Note: the PDK is modified. The flow below ran on ASAP7 with modified .lib files, in which the cells' delays, pin capacitances and power were randomly rescaled. The results are therefore not those of the original ASAP7. The other PDK files (.lef, .gds, wire RC) are unchanged.

--- config.mk ---
export PLATFORM = asap7
export DESIGN_NAME = dmem_arbiter_flat
export DESIGN_NICKNAME = d
export VERILOG_FILES = /design/src/rtl/dmem_arbiter_if.sv /design/src/rtl/dmem_arbiter.sv /design/src/flat_wrapper.sv
export SDC_FILE = /design/constraint.sdc
export NUM_CORES = 1
export LEC_CHECK = 0
export BUFFER_PORTS_ARGS = -buffer_cell BUFx2_ASAP7_75t_R
export CELL_PAD_IN_SITES_DETAIL_PLACEMENT = 0
export CELL_PAD_IN_SITES_GLOBAL_PLACEMENT = 1
export CORE_AREA = 1 1 10.3 10.5
export CORNER = TC
export CTS_CLUSTER_SIZE = 25
export DETAILED_ROUTE_END_ITERATION = 8
export DIE_AREA = 0 0 11.3 11.5
export PLACE_DENSITY_LB_ADDON = 0.1
export SYNTH_ARGS = -nofsm -noshare
export SYNTH_HDL_FRONTEND = slang
export SYNTH_SLANG_ARGS = --single-unit
export TC_NLDM_LIB_FILES = /design/modified/asap7sc7p5t_AO_RVT_TT_nldm_211120.lib /design/modified/asap7sc7p5t_INVBUF_RVT_TT_nldm_220122.lib /design/modified/asap7sc7p5t_OA_RVT_TT_nldm_211120.lib /design/modified/asap7sc7p5t_SIMPLE_RVT_TT_nldm_211120.lib /design/modified/asap7sc7p5t_SEQ_RVT_TT_nldm_220123.lib
--- constraint.sdc ---
# times in ps, capacitances in fF
create_clock -name clk -period 820 [get_ports clk]
set_input_delay 0 -clock clk [delete_from_list [all_inputs] [get_ports clk]]
set_output_delay 0 -clock clk [all_outputs]
set_load 1 [all_outputs]
--- src/rtl/dmem_arbiter_if.sv ---
// Requester-side bundle for one port of the data-memory arbiter.
// The requester holds every field steady until gnt rises.
interface dmem_arbiter_if #(
  parameter int AW = 9,
  parameter int DW = 32
);
  logic          req;
  logic          we;
  logic          lock;
  logic [AW-1:0] addr;
  logic [DW-1:0] wdata;
  logic          gnt;
  logic          rvalid;

  modport master (
    output req, we, lock, addr, wdata,
    input  gnt, rvalid
  );

  modport slave (
    input  req, we, lock, addr, wdata,
    output gnt, rvalid
  );
endinterface

--- src/rtl/dmem_arbiter.sv ---
// Round-robin two-port arbiter for the single-port data memory,
// with a bounded lock for atomic multi-cycle sequences.
module dmem_arbiter #(
  parameter int DM_ADDRESS = 9,
  parameter int DATA_W     = 32,
  parameter int MAX_LOCK   = 16
) (
  input  logic                  clk,
  input  logic                  rst_n,
  dmem_arbiter_if.slave         p0,
  dmem_arbiter_if.slave         p1,
  output logic [DATA_W-1:0]     rdata,
  output logic                  lock_err,
  output logic                  MemRead,
  output logic                  MemWrite,
  output logic [DM_ADDRESS-1:0] a,
  output logic [DATA_W-1:0]     wd,
  input  logic [DATA_W-1:0]     rd
);

  localparam int CW = $clog2(MAX_LOCK + 1);

  typedef enum logic [1:0] {
    ARB   = 2'd0,
    LOCK0 = 2'd1,
    LOCK1 = 2'd2
  } state_t;

  state_t        r_state;
  state_t        w_state_nx;
  logic [CW-1:0] r_cnt;
  logic [CW-1:0] w_cnt_nx;
  logic          r_rr_last;
  logic          w_rr_nx;
  logic          r_rv0;
  logic          r_rv1;
  logic          r_err;
  logic          w_err_nx;
  logic          w_gnt0;
  logic          w_gnt1;
  logic          w_own;
  logic          w_own_lock;

  always_comb begin
    w_gnt0 = 1'b0;
    w_gnt1 = 1'b0;
    if (rst_n) begin
      unique case (r_state)
        ARB: begin
          if (p0.req && p1.req) begin
            w_gnt0 = r_rr_last;
            w_gnt1 = ~r_rr_last;
          end else begin
            w_gnt0 = p0.req;
            w_gnt1 = p1.req;
          end
        end
        LOCK0: w_gnt0 = p0.req;
        LOCK1: w_gnt1 = p1.req;
        default: ;
      endcase
    end
  end

  always_comb begin
    MemRead  = 1'b0;
    MemWrite = 1'b0;
    a        = '0;
    wd       = '0;
    unique case (1'b1)
      w_gnt0: begin
        MemRead  = ~p0.we;
        MemWrite = p0.we;
        a        = p0.addr;
        wd       = p0.wdata;
      end
      w_gnt1: begin
        MemRead  = ~p1.we;
        MemWrite = p1.we;
        a        = p1.addr;
        wd       = p1.wdata;
      end
      default: ;
    endcase
  end

  assign w_own      = (r_state == LOCK1);
  assign w_own_lock = w_own ? p1.lock : p0.lock;

  // r_cnt = locked cycles already completed, entry cycle included
  always_comb begin
    w_state_nx = r_state;
    w_cnt_nx   = r_cnt;
    w_rr_nx    = r_rr_last;
    w_err_nx   = 1'b0;
    if (w_gnt0) begin
      w_rr_nx = 1'b0;
    end else if (w_gnt1) begin
      w_rr_nx = 1'b1;
    end
    unique case (r_state)
      ARB: begin
        if (w_gnt0 && p0.lock) begin
          w_state_nx = LOCK0;
          w_cnt_nx   = CW'(1);
        end else if (w_gnt1 && p1.lock) begin
          w_state_nx = LOCK1;
          w_cnt_nx   = CW'(1);
        end
      end
      LOCK0, LOCK1: begin
        if (!w_own_lock) begin
          w_state_nx = ARB;
          w_cnt_nx   = '0;
        end else if (r_cnt == CW'(MAX_LOCK - 1)) begin
          w_state_nx = ARB;
          w_cnt_nx   = '0;
          w_err_nx   = 1'b1;
          w_rr_nx    = w_own;
        end else begin
          w_cnt_nx = r_cnt + 1'b1;
        end
      end
      default: w_state_nx = ARB;
    endcase
  end

  always_ff @(posedge clk) begin
    if (!rst_n) begin
      r_state   <= ARB;
      r_cnt     <= '0;
      r_rr_last <= 1'b1;
      r_rv0     <= 1'b0;
      r_rv1     <= 1'b0;
      r_err     <= 1'b0;
    end else begin
      r_state   <= w_state_nx;
      r_cnt     <= w_cnt_nx;
      r_rr_last <= w_rr_nx;
      r_rv0     <= w_gnt0 & ~p0.we;
      r_rv1     <= w_gnt1 & ~p1.we;
      r_err     <= w_err_nx;
    end
  end

  assign p0.gnt    = w_gnt0;
  assign p1.gnt    = w_gnt1;
  assign p0.rvalid = r_rv0;
  assign p1.rvalid = r_rv1;
  assign rdata     = rd;
  assign lock_err  = r_err;

endmodule

--- src/flat_wrapper.sv ---
// flat-port wrapper written by rule: the top's interface ports become plain ports
module dmem_arbiter_flat 
#(
  parameter int DM_ADDRESS = 9,
  parameter int DATA_W     = 32,
  parameter int MAX_LOCK   = 16
)
  (clk, rst_n, rdata, lock_err, MemRead, MemWrite, a, wd, rd, p0_req, p0_we, p0_lock, p0_addr, p0_wdata, p0_gnt, p0_rvalid, p1_req, p1_we, p1_lock, p1_addr, p1_wdata, p1_gnt, p1_rvalid);
  dmem_arbiter_if #(.AW((9)), .DW((32))) p0_i ();
  dmem_arbiter_if #(.AW((9)), .DW((32))) p1_i ();
  input  logic clk;
  input  logic rst_n;
  output logic [DATA_W-1:0] rdata;
  output logic lock_err;
  output logic MemRead;
  output logic MemWrite;
  output logic [DM_ADDRESS-1:0] a;
  output logic [DATA_W-1:0] wd;
  input  logic [DATA_W-1:0] rd;
  input wire logic [$bits(p0_i.req)-1:0] p0_req;
  input wire logic [$bits(p0_i.we)-1:0] p0_we;
  input wire logic [$bits(p0_i.lock)-1:0] p0_lock;
  input wire logic [$bits(p0_i.addr)-1:0] p0_addr;
  input wire logic [$bits(p0_i.wdata)-1:0] p0_wdata;
  output wire logic [$bits(p0_i.gnt)-1:0] p0_gnt;
  output wire logic [$bits(p0_i.rvalid)-1:0] p0_rvalid;
  input wire logic [$bits(p1_i.req)-1:0] p1_req;
  input wire logic [$bits(p1_i.we)-1:0] p1_we;
  input wire logic [$bits(p1_i.lock)-1:0] p1_lock;
  input wire logic [$bits(p1_i.addr)-1:0] p1_addr;
  input wire logic [$bits(p1_i.wdata)-1:0] p1_wdata;
  output wire logic [$bits(p1_i.gnt)-1:0] p1_gnt;
  output wire logic [$bits(p1_i.rvalid)-1:0] p1_rvalid;
  assign p0_i.req = p0_req;
  assign p0_i.we = p0_we;
  assign p0_i.lock = p0_lock;
  assign p0_i.addr = p0_addr;
  assign p0_i.wdata = p0_wdata;
  assign p0_gnt = p0_i.gnt;
  assign p0_rvalid = p0_i.rvalid;
  assign p1_i.req = p1_req;
  assign p1_i.we = p1_we;
  assign p1_i.lock = p1_lock;
  assign p1_i.addr = p1_addr;
  assign p1_i.wdata = p1_wdata;
  assign p1_gnt = p1_i.gnt;
  assign p1_rvalid = p1_i.rvalid;
  dmem_arbiter #(.DM_ADDRESS(DM_ADDRESS), .DATA_W(DATA_W), .MAX_LOCK(MAX_LOCK)) u_core (.clk(clk), .rst_n(rst_n), .p0(p0_i), .p1(p1_i), .rdata(rdata), .lock_err(lock_err), .MemRead(MemRead), .MemWrite(MemWrite), .a(a), .wd(wd), .rd(rd));
endmodule
--- asap7_excerpts/config.mk ---
# Excerpt of asap7/config.mk
# A value set with ?= is a default, which the design's own settings replace.
export DONT_USE_CELLS          = *x1p*_ASAP7* *xp*_ASAP7*
export DONT_USE_CELLS          += SDF* ICG*
export IO_PLACER_H             ?= M4
export IO_PLACER_V             ?= M5
export PLACE_DENSITY ?= 0.60
export MIN_ROUTING_LAYER       ?= M2
export MIN_CLK_ROUTING_LAYER   ?= M4
export MAX_ROUTING_LAYER       ?= M7
--- asap7_excerpts/tech.lef ---
# Excerpt of asap7/lef/asap7_tech_1x_201209.lef
LAYER M2
  TYPE ROUTING ;
  DIRECTION HORIZONTAL ;
  WIDTH 0.018 ;
  PITCH 0.045 0.036 ;
END M2
LAYER M3
  TYPE ROUTING ;
  DIRECTION VERTICAL ;
  PITCH 0.036 ;
  WIDTH 0.018 ;
END M3
LAYER M4
  TYPE ROUTING ;
  DIRECTION HORIZONTAL ;
  PITCH 0.048 ;
  WIDTH 0.024 ;
END M4
LAYER M5
  TYPE ROUTING ;
  DIRECTION VERTICAL ;
  PITCH 0.048 ;
  WIDTH 0.024 ;
END M5
LAYER M6
  TYPE ROUTING ;
  DIRECTION HORIZONTAL ;
  PITCH 0.064 ;
  WIDTH 0.032 ;
END M6
LAYER M7
  TYPE ROUTING ;
  DIRECTION VERTICAL ;
  PITCH 0.064 ;
  WIDTH 0.032 ;
  TYPE ROUTING ;
  DIRECTION VERTICAL ;
END M7
# Excerpt of asap7/lef/asap7sc7p5t_28_R_1x_220121a.lef
SITE asap7sc7p5t
  CLASS CORE ;
  SIZE 0.054 BY 0.270 ;
END asap7sc7p5t
--- asap7_excerpts/setRC.tcl ---
# Excerpt of asap7/setRC.tcl
# kohm/um and fF/um, for estimates until the routed wires are extracted.
set_layer_rc -layer M2 -resistance 4.62311E-02 -capacitance 1.84542E-01
set_layer_rc -layer M3 -resistance 3.63251E-02 -capacitance 1.53955E-01
set_layer_rc -layer M4 -resistance 2.03083E-02 -capacitance 1.89434E-01
set_layer_rc -layer M5 -resistance 1.93005E-02 -capacitance 1.71593E-01
set_layer_rc -layer M6 -resistance 1.18619E-02 -capacitance 1.76146E-01
set_layer_rc -layer M7 -resistance 1.25311E-02 -capacitance 1.47030E-01
set_wire_rc -signal -resistance 3.23151E-02 -capacitance 1.73323E-01
set_wire_rc -clock -resistance 5.13971E-02 -capacitance 1.44549E-01
--- asap7_excerpts/modified/cells.lib ---
/* modified .lib: these are not the original PDK's values */
/* Excerpt of the modified library that the flow read. Cells: for some kinds of gate, the type with
   the most total area after synthesis (run 1). Some cells of the worst setup path after layout (run
   1) are included. Delay tables are given for some arcs of that path, cut to the rows and columns
   near its slews and loads. The other tables are samples, cut to their first index points. Units
   and nominal conditions, the same in each file, are given once. Other cells, attributes and tables
   are omitted. */
/* /design/modified/asap7sc7p5t_AO_RVT_TT_nldm_211120.lib (modified) */
library (asap7sc7p5t_AO_RVT_TT_nldm_211120) {
  delay_model : table_lookup;
  capacitive_load_unit (1,ff);
  leakage_power_unit : "1pW";
  time_unit : "1ps";
  voltage_unit : "1V";
  nom_voltage : 0.7;
  lu_table_template (delay_template_7x7_x1) {
    variable_1 : input_net_transition;
    variable_2 : total_output_net_capacitance;
  }
  power_lut_template (power_template_7x7_x1) {
    variable_1 : input_transition_time;
    variable_2 : total_output_net_capacitance;
  }
  cell (AO32x1_ASAP7_75t_R) {
    area : 0.11664;
    leakage_power () {
      value : 121.327;
    }
    pin (Y) {
      direction : output;
      function : "(A1 * A2 * A3) + (B1 * B2)";
      max_capacitance : 46.08;
      timing () {
        related_pin : "A1";
        timing_sense : positive_unate;
        timing_type : combinational;
        cell_rise (delay_template_7x7_x1) {
          index_1 ("5, 10, 20");
          index_2 ("0.72, 1.44");
          values ( \
            "20.3372, 23.7102", \
            "21.5258, 24.9481", \
            "24.3455, 27.7587" \
          );
        }
      }
      internal_power () {
        related_pin : "B2";
        when : "(!A1 * !A2 * !A3 * B1)";
        rise_power (power_template_7x7_x1) {
          index_1 ("5, 10, 20");
          index_2 ("0.72, 1.44");
          values ( \
            "0.136635, 0.14159", \
            "0.133278, 0.138176", \
            "0.128127, 0.131786" \
          );
        }
      }
    }
    pin (A1) {
      direction : input;
      capacitance : 0.683263;
    }
    pin (A2) {
      direction : input;
      capacitance : 0.566946;
    }
    pin (A3) {
      direction : input;
      capacitance : 0.632845;
    }
    pin (B1) {
      direction : input;
      capacitance : 0.602549;
    }
    pin (B2) {
      direction : input;
      capacitance : 0.545541;
    }
  }
}
/* /design/modified/asap7sc7p5t_INVBUF_RVT_TT_nldm_220122.lib (modified) */
library (asap7sc7p5t_INVBUF_RVT_TT_nldm_211120) {
  lu_table_template (delay_template_7x7_x1) {
    variable_1 : input_net_transition;
    variable_2 : total_output_net_capacitance;
  }
  power_lut_template (power_template_7x7_x1) {
    variable_1 : input_transition_time;
    variable_2 : total_output_net_capacitance;
  }
  cell (BUFx2_ASAP7_75t_R) {
    area : 0.0729;
    leakage_power () {
      value : 177.354;
    }
    pin (Y) {
      direction : output;
      function : "A";
      max_capacitance : 92.16;
      timing () {
        related_pin : "A";
        timing_sense : positive_unate;
        timing_type : combinational;
        cell_rise (delay_template_7x7_x1) {
          index_1 ("10, 20");
          index_2 ("1.44, 2.88");
          values ( \
            "25.9453, 30.4459", \
            "30.4245, 34.9556" \
          );
        }
      }
      internal_power () {
        related_pin : "A";
        rise_power (power_template_7x7_x1) {
          index_1 ("5, 10");
          index_2 ("1.44, 2.88");
          values ( \
            "0.194648, 0.203956", \
            "0.190566, 0.199101" \
          );
        }
      }
    }
    pin (A) {
      direction : input;
      capacitance : 0.609078;
    }
  }
  cell (INVx1_ASAP7_75t_R) {
    area : 0.04374;
    leakage_power () {
      value : 74.1803;
    }
    pin (Y) {
      direction : output;
      function : "!A";
      max_capacitance : 46.08;
      timing () {
        related_pin : "A";
        timing_sense : negative_unate;
        timing_type : combinational;
        cell_rise (delay_template_7x7_x1) {
          index_1 ("5, 10");
          index_2 ("0.72, 1.44, 2.88");
          values ( \
            "8.35765, 11.9079, 18.8464", \
            "10.5262, 14.0552, 20.9486" \
          );
        }
      }
    }
    pin (A) {
      direction : input;
      capacitance : 0.787309;
    }
  }
}
/* /design/modified/asap7sc7p5t_OA_RVT_TT_nldm_211120.lib (modified) */
library (asap7sc7p5t_OA_RVT_TT_nldm_211120) {
  lu_table_template (delay_template_7x7_x1) {
    variable_1 : input_net_transition;
    variable_2 : total_output_net_capacitance;
  }
  cell (OA211x2_ASAP7_75t_R) {
    area : 0.11664;
    leakage_power () {
      value : 215.487;
    }
    pin (Y) {
      direction : output;
      function : "(A1 * B * C) + (A2 * B * C)";
      max_capacitance : 92.16;
    }
    pin (A1) {
      direction : input;
      capacitance : 0.492973;
    }
    pin (A2) {
      direction : input;
      capacitance : 0.522077;
    }
    pin (B) {
      direction : input;
      capacitance : 0.39775;
    }
    pin (C) {
      direction : input;
      capacitance : 0.408499;
    }
  }
  cell (OA21x2_ASAP7_75t_R) {
    area : 0.10206;
    pin (Y) {
      direction : output;
      function : "(A1 * B) + (A2 * B)";
      max_capacitance : 92.16;
      timing () {
        related_pin : "A2";
        timing_sense : positive_unate;
        timing_type : combinational;
        cell_rise (delay_template_7x7_x1) {
          index_1 ("40, 80");
          index_2 ("11.52, 23.04, 46.08, 92.16");
          values ( \
            "63.9173, 91.9796, 147.492, 258.735", \
            "72.7965, 100.983, 156.744, 267.967" \
          );
        }
      }
    }
    pin (A1) {
      direction : input;
      capacitance : 0.560231;
    }
    pin (A2) {
      direction : input;
      capacitance : 0.59074;
    }
    pin (B) {
      direction : input;
      capacitance : 0.578381;
    }
  }
}
/* /design/modified/asap7sc7p5t_SIMPLE_RVT_TT_nldm_211120.lib (modified) */
library (asap7sc7p5t_SIMPLE_RVT_TT_nldm_211120) {
  lu_table_template (delay_template_7x7_x1) {
    variable_1 : input_net_transition;
    variable_2 : total_output_net_capacitance;
  }
  cell (AND2x2_ASAP7_75t_R) {
    area : 0.08748;
    pin (Y) {
      direction : output;
      function : "(A * B)";
      max_capacitance : 92.16;
      timing () {
        related_pin : "B";
        timing_sense : positive_unate;
        timing_type : combinational;
        cell_rise (delay_template_7x7_x1) {
          index_1 ("80, 160, 320");
          index_2 ("1.44, 2.88");
          values ( \
            "33.0513, 36.461", \
            "41.2028, 44.8001", \
            "51.085, 55.1837" \
          );
        }
      }
    }
    pin (A) {
      direction : input;
      capacitance : 0.647657;
    }
    pin (B) {
      direction : input;
      capacitance : 0.705271;
    }
  }
  cell (AND3x1_ASAP7_75t_R) {
    area : 0.08748;
    leakage_power () {
      value : 149.125;
    }
    pin (Y) {
      direction : output;
      function : "(A * B * C)";
      max_capacitance : 46.08;
    }
    pin (A) {
      direction : input;
      capacitance : 0.790272;
    }
    pin (B) {
      direction : input;
      capacitance : 0.74104;
    }
    pin (C) {
      direction : input;
      capacitance : 0.740069;
    }
  }
  cell (NAND2x1_ASAP7_75t_R) {
    area : 0.08748;
    leakage_power () {
      value : 149.626;
    }
    pin (Y) {
      direction : output;
      function : "(!A) + (!B)";
      max_capacitance : 46.08;
      timing () {
        related_pin : "A";
        timing_sense : negative_unate;
        timing_type : combinational;
        cell_rise (delay_template_7x7_x1) {
          index_1 ("40, 80, 160");
          index_2 ("0.72, 1.44, 2.88, 5.76");
          values ( \
            "22.8247, 27.0927, 34.3954, 46.7821", \
            "31.2346, 37.2868, 47.0287, 62.4312", \
            "43.2635, 51.5235, 64.8087, 86.1225" \
          );
        }
      }
    }
    pin (A) {
      direction : input;
      capacitance : 1.12881;
    }
    pin (B) {
      direction : input;
      capacitance : 1.12898;
    }
  }
  cell (NOR2x1_ASAP7_75t_R) {
    area : 0.08748;
    leakage_power () {
      value : 77.139;
    }
    pin (Y) {
      direction : output;
      function : "(!A * !B)";
      max_capacitance : 46.08;
      timing () {
        related_pin : "A";
        timing_sense : negative_unate;
        timing_type : combinational;
        cell_rise (delay_template_7x7_x1) {
          index_1 ("5, 10, 20");
          index_2 ("0.72, 1.44");
          values ( \
            "9.8759, 12.8614", \
            "11.4759, 14.4849", \
            "14.0162, 17.3645" \
          );
        }
      }
    }
    pin (A) {
      direction : input;
      capacitance : 1.11151;
    }
    pin (B) {
      direction : input;
      capacitance : 1.12907;
    }
  }
  cell (OR2x2_ASAP7_75t_R) {
    area : 0.08748;
    leakage_power () {
      value : 133.666;
    }
    pin (Y) {
      direction : output;
      function : "(A) + (B)";
      max_capacitance : 92.16;
      timing () {
        related_pin : "A";
        timing_sense : positive_unate;
        timing_type : combinational;
        cell_rise (delay_template_7x7_x1) {
          index_1 ("5, 10, 20");
          index_2 ("1.44, 2.88");
          values ( \
            "29.5304, 34.915", \
            "32.3461, 37.7562", \
            "37.7206, 43.0608" \
          );
        }
      }
    }
    pin (A) {
      direction : input;
      capacitance : 0.567523;
    }
    pin (B) {
      direction : input;
      capacitance : 0.583256;
    }
  }
}
/* /design/modified/asap7sc7p5t_SEQ_RVT_TT_nldm_220123.lib (modified) */
library (asap7sc7p5t_SEQ_RVT_TT_nldm_220123) {
  lu_table_template (delay_template_7x7) {
    variable_1 : input_net_transition;
    variable_2 : total_output_net_capacitance;
  }
  power_lut_template (passive_power_template_7x1) {
    variable_1 : input_transition_time;
  }
  cell (DFFHQNx1_ASAP7_75t_R) {
    area : 0.2916;
    leakage_power () {
      value : 188.384;
    }
    pin (QN) {
      direction : output;
      function : "IQN";
      max_capacitance : 46.08;
      timing () {
        related_pin : "CLK";
        timing_sense : non_unate;
        timing_type : rising_edge;
        cell_fall (delay_template_7x7) {
          index_1 ("20, 40");
          index_2 ("2.88, 5.76, 11.52");
          values ( \
            "91.4546, 109.229, 138.735", \
            "99.5024, 117.28, 146.808" \
          );
        }
      }
    }
    pin (CLK) {
      direction : input;
      capacitance : 0.469989;
      internal_power () {
        when : "(!D * !QN)";
        fall_power (passive_power_template_7x1) {
          index_1 ("5, 10");
          values ( \
            "0.814849, 0.809975" \
          );
        }
      }
    }
    pin (D) {
      direction : input;
      capacitance : 0.553234;
    }
    ff (IQN,IQNN) {
      clocked_on : "CLK";
      next_state : "!D";
    }
  }
}
# results with the modified .lib
# ---- Word level (Yosys, flattened, before mapping)
# Cells that the tools add are included.
dict set report totals {
  register_bits 11
  in_bits 122
  word_cells 53
}
dict set report op_classes {
  addsub 1
  n_eq_ne 5
  muxes 27
  bitwise 5
  n_reduce_logical 9
}
# op count
set op_table {}
lappend op_table {{case mux 32 bit (2 select lines)} 1}
lappend op_table {{2-to-1 mux 5 bit} 4}
lappend op_table {{case mux 9 bit (2 select lines)} 1}
lappend op_table {{2-to-1 mux 1 bit} 11}
lappend op_table {{case mux 5 bit (2 select lines)} 1}
lappend op_table {{2-to-1 mux 2 bit} 4}
lappend op_table {{case mux 1 bit (2 select lines)} 4}
lappend op_table {{adder 5 x 1 -> 5 bit, second input constant} 1}
lappend op_table {{== test 5 x 4 -> 1 bit, second input constant} 1}
lappend op_table {{case mux 2 bit (2 select lines)} 1}
lappend op_table {{AND reduction 2 bit} 2}
lappend op_table {{logical AND 1 bit} 3}
lappend op_table {{inequality test 3 x 1 -> 1 bit, second input constant} 1}
lappend op_table {{inequality test 3 bit, second input constant} 1}
lappend op_table {{inverter 1 bit} 3}
lappend op_table {{AND reduction 3 bit} 1}
lappend op_table {{AND 1 bit} 2}
lappend op_table {{== test 2 x 1 -> 1 bit, second input constant} 1}
lappend op_table {{== test 2 bit, second input constant} 1}
lappend op_table {{zero test 2 bit} 1}
lappend op_table {{nonzero test 2 bit} 1}
lappend op_table {{OR reduction 2 bit} 1}

# ---- Longest topological paths before layout
# Gate-level depths: netlist (run 1).
dict set report depth {
  ltp_word 9
  depth_mapped 6
}

# ---- Worst setup path after synthesis (run 1)
# Ideal clock, no wire load.
dict set report synth_timing {
  path_kind {flip-flop to flip-flop}
  startpoint {register u_core.r_cnt[0]}
  endpoint {register u_core.r_cnt[1]}
  setup_ps 12.5
  arrival_ps 356.5
  slack_ps 451.1
  stages_incl_launch_ff 5
  synth_period_minus_slack_ps 368.9
  cell_sequence {DFFHQNx1 > OR4x1 > OR2x2 > OA211x2 > OR4x1}
}
dict set report synth_between {
  elab_chain_cells 4
  word_cells_on_any_way 5
  classes_between {1 x add/sub; 1 x eq/ne; 3 x mux}
}
# item line_no
set synth_rtl {}
lappend synth_rtl {{start, declared} dmem_arbiter.sv:31} ;# logic [CW-1:0] r_cnt;
lappend synth_rtl {{start signal, assigned} dmem_arbiter.sv:138} ;# r_cnt <= w_cnt_nx;
lappend synth_rtl {{adder 5 x 1 -> 5 bit or == test 5 x 4 -> 1 bit (tied branches)} {dmem_arbiter.sv:121, dmem_arbiter.sv:115}}
lappend synth_rtl {{2-to-1 mux 5 bit (*)} dmem_arbiter.sv:115} ;# end else if (r_cnt == CW'(MAX_LOCK - 1)) begin
lappend synth_rtl {{2-to-1 mux 5 bit (*)} dmem_arbiter.sv:112} ;# if (!w_own_lock) begin
lappend synth_rtl {{case mux 5 bit (2 select lines) (*)} dmem_arbiter.sv:101} ;# unique case (r_state)
# Every way passes the cells marked *; elsewhere a longest branch is shown, timed or not.
# A chain may end at the register's enable or synchronous reset.

# ---- Final worst setup path (run 1)
dict set report layout_timing {
  startpoint {register u_core.r_state[1]}
  endpoint {output MemRead}
}
dict set report layout_between {
  elab_chain_cells 4
  word_cells_on_any_way 8
  classes_between {2 x eq/ne; 5 x mux; 1 x reduce/logical}
}
# item line_no
set layout_rtl {}
lappend layout_rtl {{start, declared} dmem_arbiter.sv:29} ;# state_t r_state;
lappend layout_rtl {{start signal, assigned} dmem_arbiter.sv:137} ;# r_state <= w_state_nx;
lappend layout_rtl {{== test 2 bit, or another cell as far along} dmem_arbiter.sv:48} ;# unique case (r_state)
lappend layout_rtl {{case mux 1 bit (2 select lines)} dmem_arbiter.sv:48}
lappend layout_rtl {{2-to-1 mux 1 bit} dmem_arbiter.sv:47} ;# if (rst_n) begin
lappend layout_rtl {{case mux 1 bit (2 select lines) (*)} dmem_arbiter.sv:70} ;# unique case (1'b1)
lappend layout_rtl {{end, declared} flat_wrapper.sv:15} ;# output logic MemRead;
# Marks and branches as above.

# ---- The excerpt's cells in the synthesized netlist (run 1)
# lib_cell count area_um2
set synth_cells_by_type {}
lappend synth_cells_by_type {AO32x1 45 5.249}
lappend synth_cells_by_type {BUFx2 48 3.499}
lappend synth_cells_by_type {DFFHQNx1 11 3.208}
lappend synth_cells_by_type {AND3x1 9 0.787}
lappend synth_cells_by_type {INVx1 15 0.656}
lappend synth_cells_by_type {OA211x2 5 0.583}
lappend synth_cells_by_type {NAND2x1 5 0.437}
lappend synth_cells_by_type {OA21x2 4 0.408}
lappend synth_cells_by_type {OR2x2 4 0.350}
lappend synth_cells_by_type {NOR2x1 3 0.262}
lappend synth_cells_by_type {AND2x2 2 0.175}
lappend synth_cells_by_type {{types not in the excerpt (9)} 19 2.114}
lappend synth_cells_by_type {total 170 17.729}

# ---- Cell delays on the worst setup path of the routed design (run 1)
# Loads are pin plus wire capacitance. Wire resistance can move a delay away from a plain table lookup.
dict set report layout_launch {
  path_kind {flip-flop to output port}
  launch_clk_at_ps 59.4
}
# lib_cell pins edges input_wire_delay_ps in_slew_ps load_fF cell_delay_ps t_out_ps
set layout_path_arcs {}
lappend layout_path_arcs {DFFHQNx1 {CLK -> QN} {rise -> fall} 0.0 33.0 10.52 138.0 197.3}
lappend layout_path_arcs {NAND2x1 {A -> Y} {fall -> rise} 0.7 126.7 1.65 47.3 245.3}
lappend layout_path_arcs {OA21x2 {A2 -> Y} {rise -> rise} 0.1 48.8 34.50 118.9 364.4}
lappend layout_path_arcs {AND2x2 {B -> Y} {rise -> rise} 5.0 202.6 1.25 43.3 412.7}
lappend layout_path_arcs {OR2x2 {A -> Y} {rise -> rise} 0.1 15.0 0.62 32.0 444.8}
lappend layout_path_arcs {BUFx2 {A -> Y} {rise -> rise} 0.0 12.4 1.25 26.4 471.2}
dict set report layout_path_end {
  arrival_ps 471.3
  required_time_ps 820.0
  slack_ps 348.7
}

# results with the modified .lib
==> impl_metrics.csv, run 1 <==
group,metric,value,unit
placed_design,dp_hpwl,601,um
finish,fin_util,0.321,
route,via_per_inst,6.52,
finish,seq_area,3.21,sq um
finish,num-fill-cells,433,
sta,rsz0062_at_grt,"no",
logic_synthesis,synth-warning-count,1,
worst_setup_path,crit_path_start_kind,"register",
logic_synthesis,ys_ff_latch,11,
logic_synthesis,syn_area,17.7,sq um
clock_tree,cts_resized,0,
clock_tree,clock_path_buffers,2,
worst_setup_path,crit_fanout,45,
logic_synthesis,syn-num-nets,292,
floorplanning,die_area,130,sq um
worst_setup_path,worstSetupPathType,"register to output port",
logic_synthesis,synth_cell_types,20,
route,drt_pass1_iterations,4,
route,wl_m4,163,um
pwr,powerDensity,2350,mW/mm^2
grt,grt_pass1_vias,2088,
grt,gr-total-overflow,0,
sta,hold_violations,0,
floorplanning,io_pins,202,
route,wl_m2,241,um
status,outcome,"completed",
route,wl_m3,255,um
clock_tree,htreeDepth,1,
logic_synthesis,synth_top_area_cell,"AO32x1",
finish,drive_gt1_frac,0.607,
sta,max_freq,2120,MHz
route,ant_nets,0,
placed_design,port_buffers,137,
placed_design,place_congestion,0.496,
sta,tightest_slew,203,ps
sta,min_period_over_period,0.575,
finish,multi_input_area,10.4,sq um
clock_tree,clk_latency,59,ps
job,maxCapViolations,0,
pwr,p_leak,28.6,nW
finish,syn2layout_area_growth,53.3,%
clock_tree,postCtsHoldBufs,7,
clock_tree,root_buffer,"BUFx2",
logic_synthesis,yosysTopAreaCellShare,0.296,
finish,fin_area,27.2,sq um
floorplanning,fp.dieH,11.5,um
worst_setup_path,required,820,ps
clock_tree,clk_pin_slew,33,ps
sta,min_period,471,ps
worst_setup_path,endpoint_kind,"output port",
logic_synthesis,yosysSeqAreaShare,0.181,
finish,antenna_cells,0,
logic_synthesis,netlist_instances,170,
worst_setup_path,arrival,471,ps
floorplanning,rows,34,
sta,slew_headroom,0.366,
placed_design,placed_area,26.4,sq um
sta,tns,0,ps
sta,fin_worst_skew,5.56,ps
worst_hold_path,hp-class,"input pin to output port",
floorplanning,core_area,84.8,sq um
grt,grt_usage,0.0643,
clock_tree,clock-sinks,11,
clock_tree,cts_setup_buffers,0,
route,routed_wirelength,753,um
sta,setup_viol,0,
grt,grt_start_max_net_pins,46,
grt,grt_pass1_wl,1080,um
logic_synthesis,syn_avg_cell_area,0.104,sq um
floorplanning,initial_utilization,0.209,
floorplanning,die_x,11.3,um
route,first_iter_violations,42,
route,vias,2217,
clock_tree,numCtsBuffers,3,
route,drc,0,
route,wl_per_cell,2.21,um
clock_tree,cts_tree,"built",
pwr,peakVddDrop,0.000498,V
finish,nets,395,
sta,drv_slew,0,
logic_synthesis,synthTopCellsByArea,"AO32x1 30%, BUFx2 20%, DFFHQNx1 18%",
## final timing paths
| check | start | end | slack [ps] | cells after the start |
|---|---|---|---|---|
| max reg2reg | u_core.r_state[0]$_SDFFE_PN0P_ | u_core.r_cnt[1]$_SDFFE_PN0P_ | 412 | 5 |
| min | rd[1] | rdata[1] | 0.02 | 0 |
| max | u_core.r_state[1]$_SDFFE_PN0P_ | MemRead | 349 | 5 |
| min reg2reg | u_core.r_cnt[3]$_SDFFE_PN0P_ | u_core.r_cnt[3]$_SDFFE_PN0P_ | 96 | 2 |
## area by class of cell
type                       count  share of cell area
inverter                      15              0.0241
sequential                    11               0.118
multi-input combinational     96               0.381
tap                           68              0.0730
clock buffer                   4              0.0107
timing repair buffer         146               0.393
## where the power goes
group	internal, mW	switching, mW	total (mW)
sequential	0.0233	0.000996	0.0243
combinational	0.0168	0.0114	0.0282
clock	0.00549	0.00572	0.0112
total	0.0457	0.0181	0.0638
## flip-flops by register name, indices dropped and copies added (netlist names)
| name | flops |
|---|---|
| u_core.lock_err | 1 |
| u_core.p0.rvalid | 1 |
| u_core.p1.rvalid | 1 |
| u_core.r_cnt | 5 |
| u_core.r_rr_last | 1 |
| u_core.r_state | 2 |
## critical path: stages (launching register included)
cell and delay (ps):
DFFHQNx1 138, NAND2x1 47, OA21x2 119, AND2x2 43
OR2x2 32, BUFx2 26
## cells in the mapped netlist (all sizes together)
cell type,number
AND4,5
OR3,2
OA21,4
OA211,5
BUF,48
NAND3,1
DFFHQN,11
AO32,45
AO22,1
OR4,2
OR2,4
AOI21,1
INV,15
NAND2,5
OAI21,1
AND3,9
NOR2,3
AND2,2
AOI211,2
AO21,4
## cell families (layout without fill, tap and decap cells)
family	count (synthesis)	count (layout)	share of synthesized area
compound gates	63	63	0.412
buf+inv	63	165	0.234
flops	11	11	0.181
simple gates	33	33	0.173
## layer usage
metal | track usage | share of wire
M3 | 0.0979 | 0.34
M6 | 0.00803 | 0.011
M7 | 0 | 0
M4 | 0.0388 | 0.22
M2 | 0.141 | 0.32
M5 | 0.0415 | 0.11
## cell usage in the layout, fill, tap and decap left out
cell type    n
AO21x1       4
DFFHQNx1    11
AND4x1       5
OA21x2       4
AO32x1      45
NAND3x1      1
AND2x2       2
OR4x1        2
NAND2x1      5
BUFx3        2
AOI211x1     2
AOI21x1      1
BUFx2      148
AO22x1       1
OR2x2        4
OAI21x1      1
OA211x2      5
OR3x1        2
INVx1       15
AND3x1       9
NOR2x1       3
## through the flow
stage | cells | setup WS, ps | hold WS [ps] | power (mW)
2_1_floorplan | 170 | 451 | -4.26 | 0.0413
3_3_place_gp | 329 | 420 | 0.0207 | 0.0534
3_5_place_dp | 329 | 423 | 0.0207 | 0.0531
4_1_cts | 340 | 349 | 0.0207 | 0.0643
5_1_grt | 340 | 330 | 0.0251 | 0.0659
6_report | 340 | 349 | 0.0208 | 0.0638
Note: power is estimated with default switching activity, not from simulation.
==> run 2, diff against run 1 <==
--- a/config.mk
+++ b/config.mk
@@ -8,11 +8,11 @@
 export BUFFER_PORTS_ARGS = -buffer_cell BUFx2_ASAP7_75t_R
 export CELL_PAD_IN_SITES_DETAIL_PLACEMENT = 0
 export CELL_PAD_IN_SITES_GLOBAL_PLACEMENT = 1
-export CORE_AREA = 1 1 10.3 10.5
+export CORE_AREA = 1 1 11.1 11.3
 export CORNER = TC
 export CTS_CLUSTER_SIZE = 25
 export DETAILED_ROUTE_END_ITERATION = 8
-export DIE_AREA = 0 0 11.3 11.5
+export DIE_AREA = 0 0 12.1 12.3
 export PLACE_DENSITY_LB_ADDON = 0.1
 export SYNTH_ARGS = -nofsm -noshare
 export SYNTH_HDL_FRONTEND = slang
==> constraint.sdc (replaced) <==
# times in ps, capacitances in fF
create_clock -name clk -period 420 [get_ports clk]
set_input_delay 0 -clock clk [delete_from_list [all_inputs] [get_ports clk]]
set_output_delay 0 -clock clk [all_outputs]
set_load 1 [all_outputs]
# results with the modified .lib
==> impl_metrics.csv, run 2 (synthesized netlist as in run 1, its figures left out) <==
group,metric,value,unit
clock_tree,cts_tree,"built",
route,wl_m2,273,um
finish,reg_top3,"u_core.r_cnt: 5 flops, u_core.r_state: 2 flops",
pwr,p_leak,30.6,nW
worst_setup_path,arrival,401,ps
finish,layout_commonest_cell,"BUFx2",
route,first_iter_violations,44,
floorplanning,rows,37,
sta,setup_viol,0,
clock_tree,clk_pin_slew,33,ps
pwr,p_total,0.136,mW
grt,grt_start_max_net_pins,37,
placed_design,dp_cells,341,
job,maxCapViolations,0,
route,ant_nets,0,
sta,min_period,401,ps
clock_tree,numCtsBuffers,3,
clock_tree,htreeDepth,1,
worst_hold_path,hp-class,"input pin to output port",
floorplanning,core_area,100,sq um
sta,max_freq,2490,MHz
sta,hold_violations,0,
route,routed_wirelength,804,um
worst_setup_path,endpoint_kind,"output port",
worst_setup_path,critical-path-max-stage-delay,112,ps
route,via_per_inst,6.45,
sta,tightest_slew,113,ps
finish,nets,401,
floorplanning,fp.dieH,12.3,um
floorplanning,die_x,12.1,um
floorplanning,initial_utilization,0.177,
finish,largest_reg_flops,5,
worst_setup_path,worstSetupPathType,"register to output port",
sta,slew_headroom,0.646,
finish,instances_no_fill,352,
sta,tns,0,ps
worst_setup_path,crit_fanout,22,
floorplanning,die_area,149,sq um
route,vias,2271,
finish,mostFrequentLayoutCells,"147 x BUFx2, 45 x AO32x1, 15 x INVx1",
clock_tree,root_buffer,"BUFx2",
status,outcome,"completed",
finish,drive_gt1_frac,0.615,
route,wl_m4,124,um
route,drc,0,
sta,fin_worst_skew,3.63,ps
route,drt_pass1_iterations,2,
grt,gr-total-overflow,0,
worst_setup_path,required,420,ps
clock_tree,clock-sinks,11,
finish,regMostFlops,"u_core.r_cnt",
grt,grt_pass1_vias,2177,
grt,grt_usage,0.0596,
finish,num-fill-cells,522,
floorplanning,io_pins,202,
worst_setup_path,ff2ff_path_depth,4,
pwr,peakVddDrop,0.00106,V
clock_tree,clk_latency,59,ps
sta,drv_slew,0,
placed_design,port_buffers,137,
finish,antenna_cells,0,
placed_design,dp_hpwl,666,um
route,wl_m3,311,um
finish,syn2layout_area_growth,58.6,%
worst_setup_path,crit_path_start_kind,"register",
worst_setup_path,crit_path_top_delay_cell,"DFFHQNx1",
sta,rsz0062_at_grt,"no",
worst_setup_path,path_cells,"AND3x1 -> OA21x2 -> BUFx6f -> AO32x1 -> BUFx2",
worst_hold_path,hold_depth,0,
route,wl_per_cell,2.28,um
placed_design,place_congestion,0.540,
clock_tree,cts_resized,0,
clock_tree,clock_path_buffers,2,
grt,grt_pass1_wl,1150,um
sta,min_period_over_period,0.956,
pwr,powerDensity,4840,mW/mm^2
## run 2: cell count changes in the layout (fill, tap and decap cells not counted), sizes merged
cell	delta
BUF	+6
## run 2: final timing paths
kind / from / endpoint / slack (ps)
hold / removal: rd[8] / rdata[8] / 0.02
setup reg to reg: u_core.r_cnt[3]$_SDFFE_PN0P_ / u_core.r_cnt[1]$_SDFFE_PN0P_ / 55
setup / recovery: u_core.r_state[0]$_SDFFE_PN0P_ / wd[13] / 19
hold reg to reg: u_core.r_cnt[4]$_SDFFE_PN0P_ / u_core.r_cnt[4]$_SDFFE_PN0P_ / 97
## run 2: area by class of cell
| class | instances | area, sq um | share of cell area |
|---|---|---|---|
| clock buffers | 4 | 0.423 | 0.0150 |
| flip-flops and latches | 11 | 3.21 | 0.114 |
| repair buffers | 152 | 11.3 | 0.402 |
| inverters | 15 | 0.656 | 0.0233 |
| well taps | 74 | 2.16 | 0.0767 |
| multi-input cells | 96 | 10.4 | 0.369 |
## run 2: per-stage QoR
| step | util | cell area [sq um] | setup slack [ps] | hold WS (ps) |
|---|---|---|---|---|
| after global placement | 0.271 | 27.2 | 59.3 | 0.0207 |
| final | 0.280 | 28.1 | 18.6 | 0.0219 |
| after floorplan | - | 17.7 | 51.1 | -4.26 |
| after detailed placement | 0.271 | 27.2 | 58.4 | 0.0207 |
| after CTS | 0.280 | 28.1 | 17.6 | 0.0207 |
| after global routing | 0.280 | 28.1 | 5.81 | 0.0242 |
## run 2: where the power goes
part	switching (mW)	total, mW	internal [mW]
registers	0.000876	0.0463	0.0455
logic	0.0241	0.0583	0.0342
clock network	0.0121	0.0314	0.0193
## run 2: metal layers
| layer | vias to the layer above | global-route usage |
|---|---|---|
| M3 | 189 | 0.0996 |
| M6 | 0 | 0.000419 |
| M1 | 849 | - |
| M4 | 141 | 0.0340 |
| M2 | 1090 | 0.124 |
| M5 | 2 | 0.0391 |
| M7 | - | 0 |
## run 2: what timing repair did
action / 4_1_cts / 5_1_grt
endpoints found under the hold margin: 4 / 0
setup buffers: 0 / 0
hold buffers: 7 / 0
## run 2: worst max-delay path, delay by kind of cell, from the launching register on
kind	cells	cell delay, ps
simple gates	1	38
buf+inv	2	89
compound gates	2	102
flops	1	112
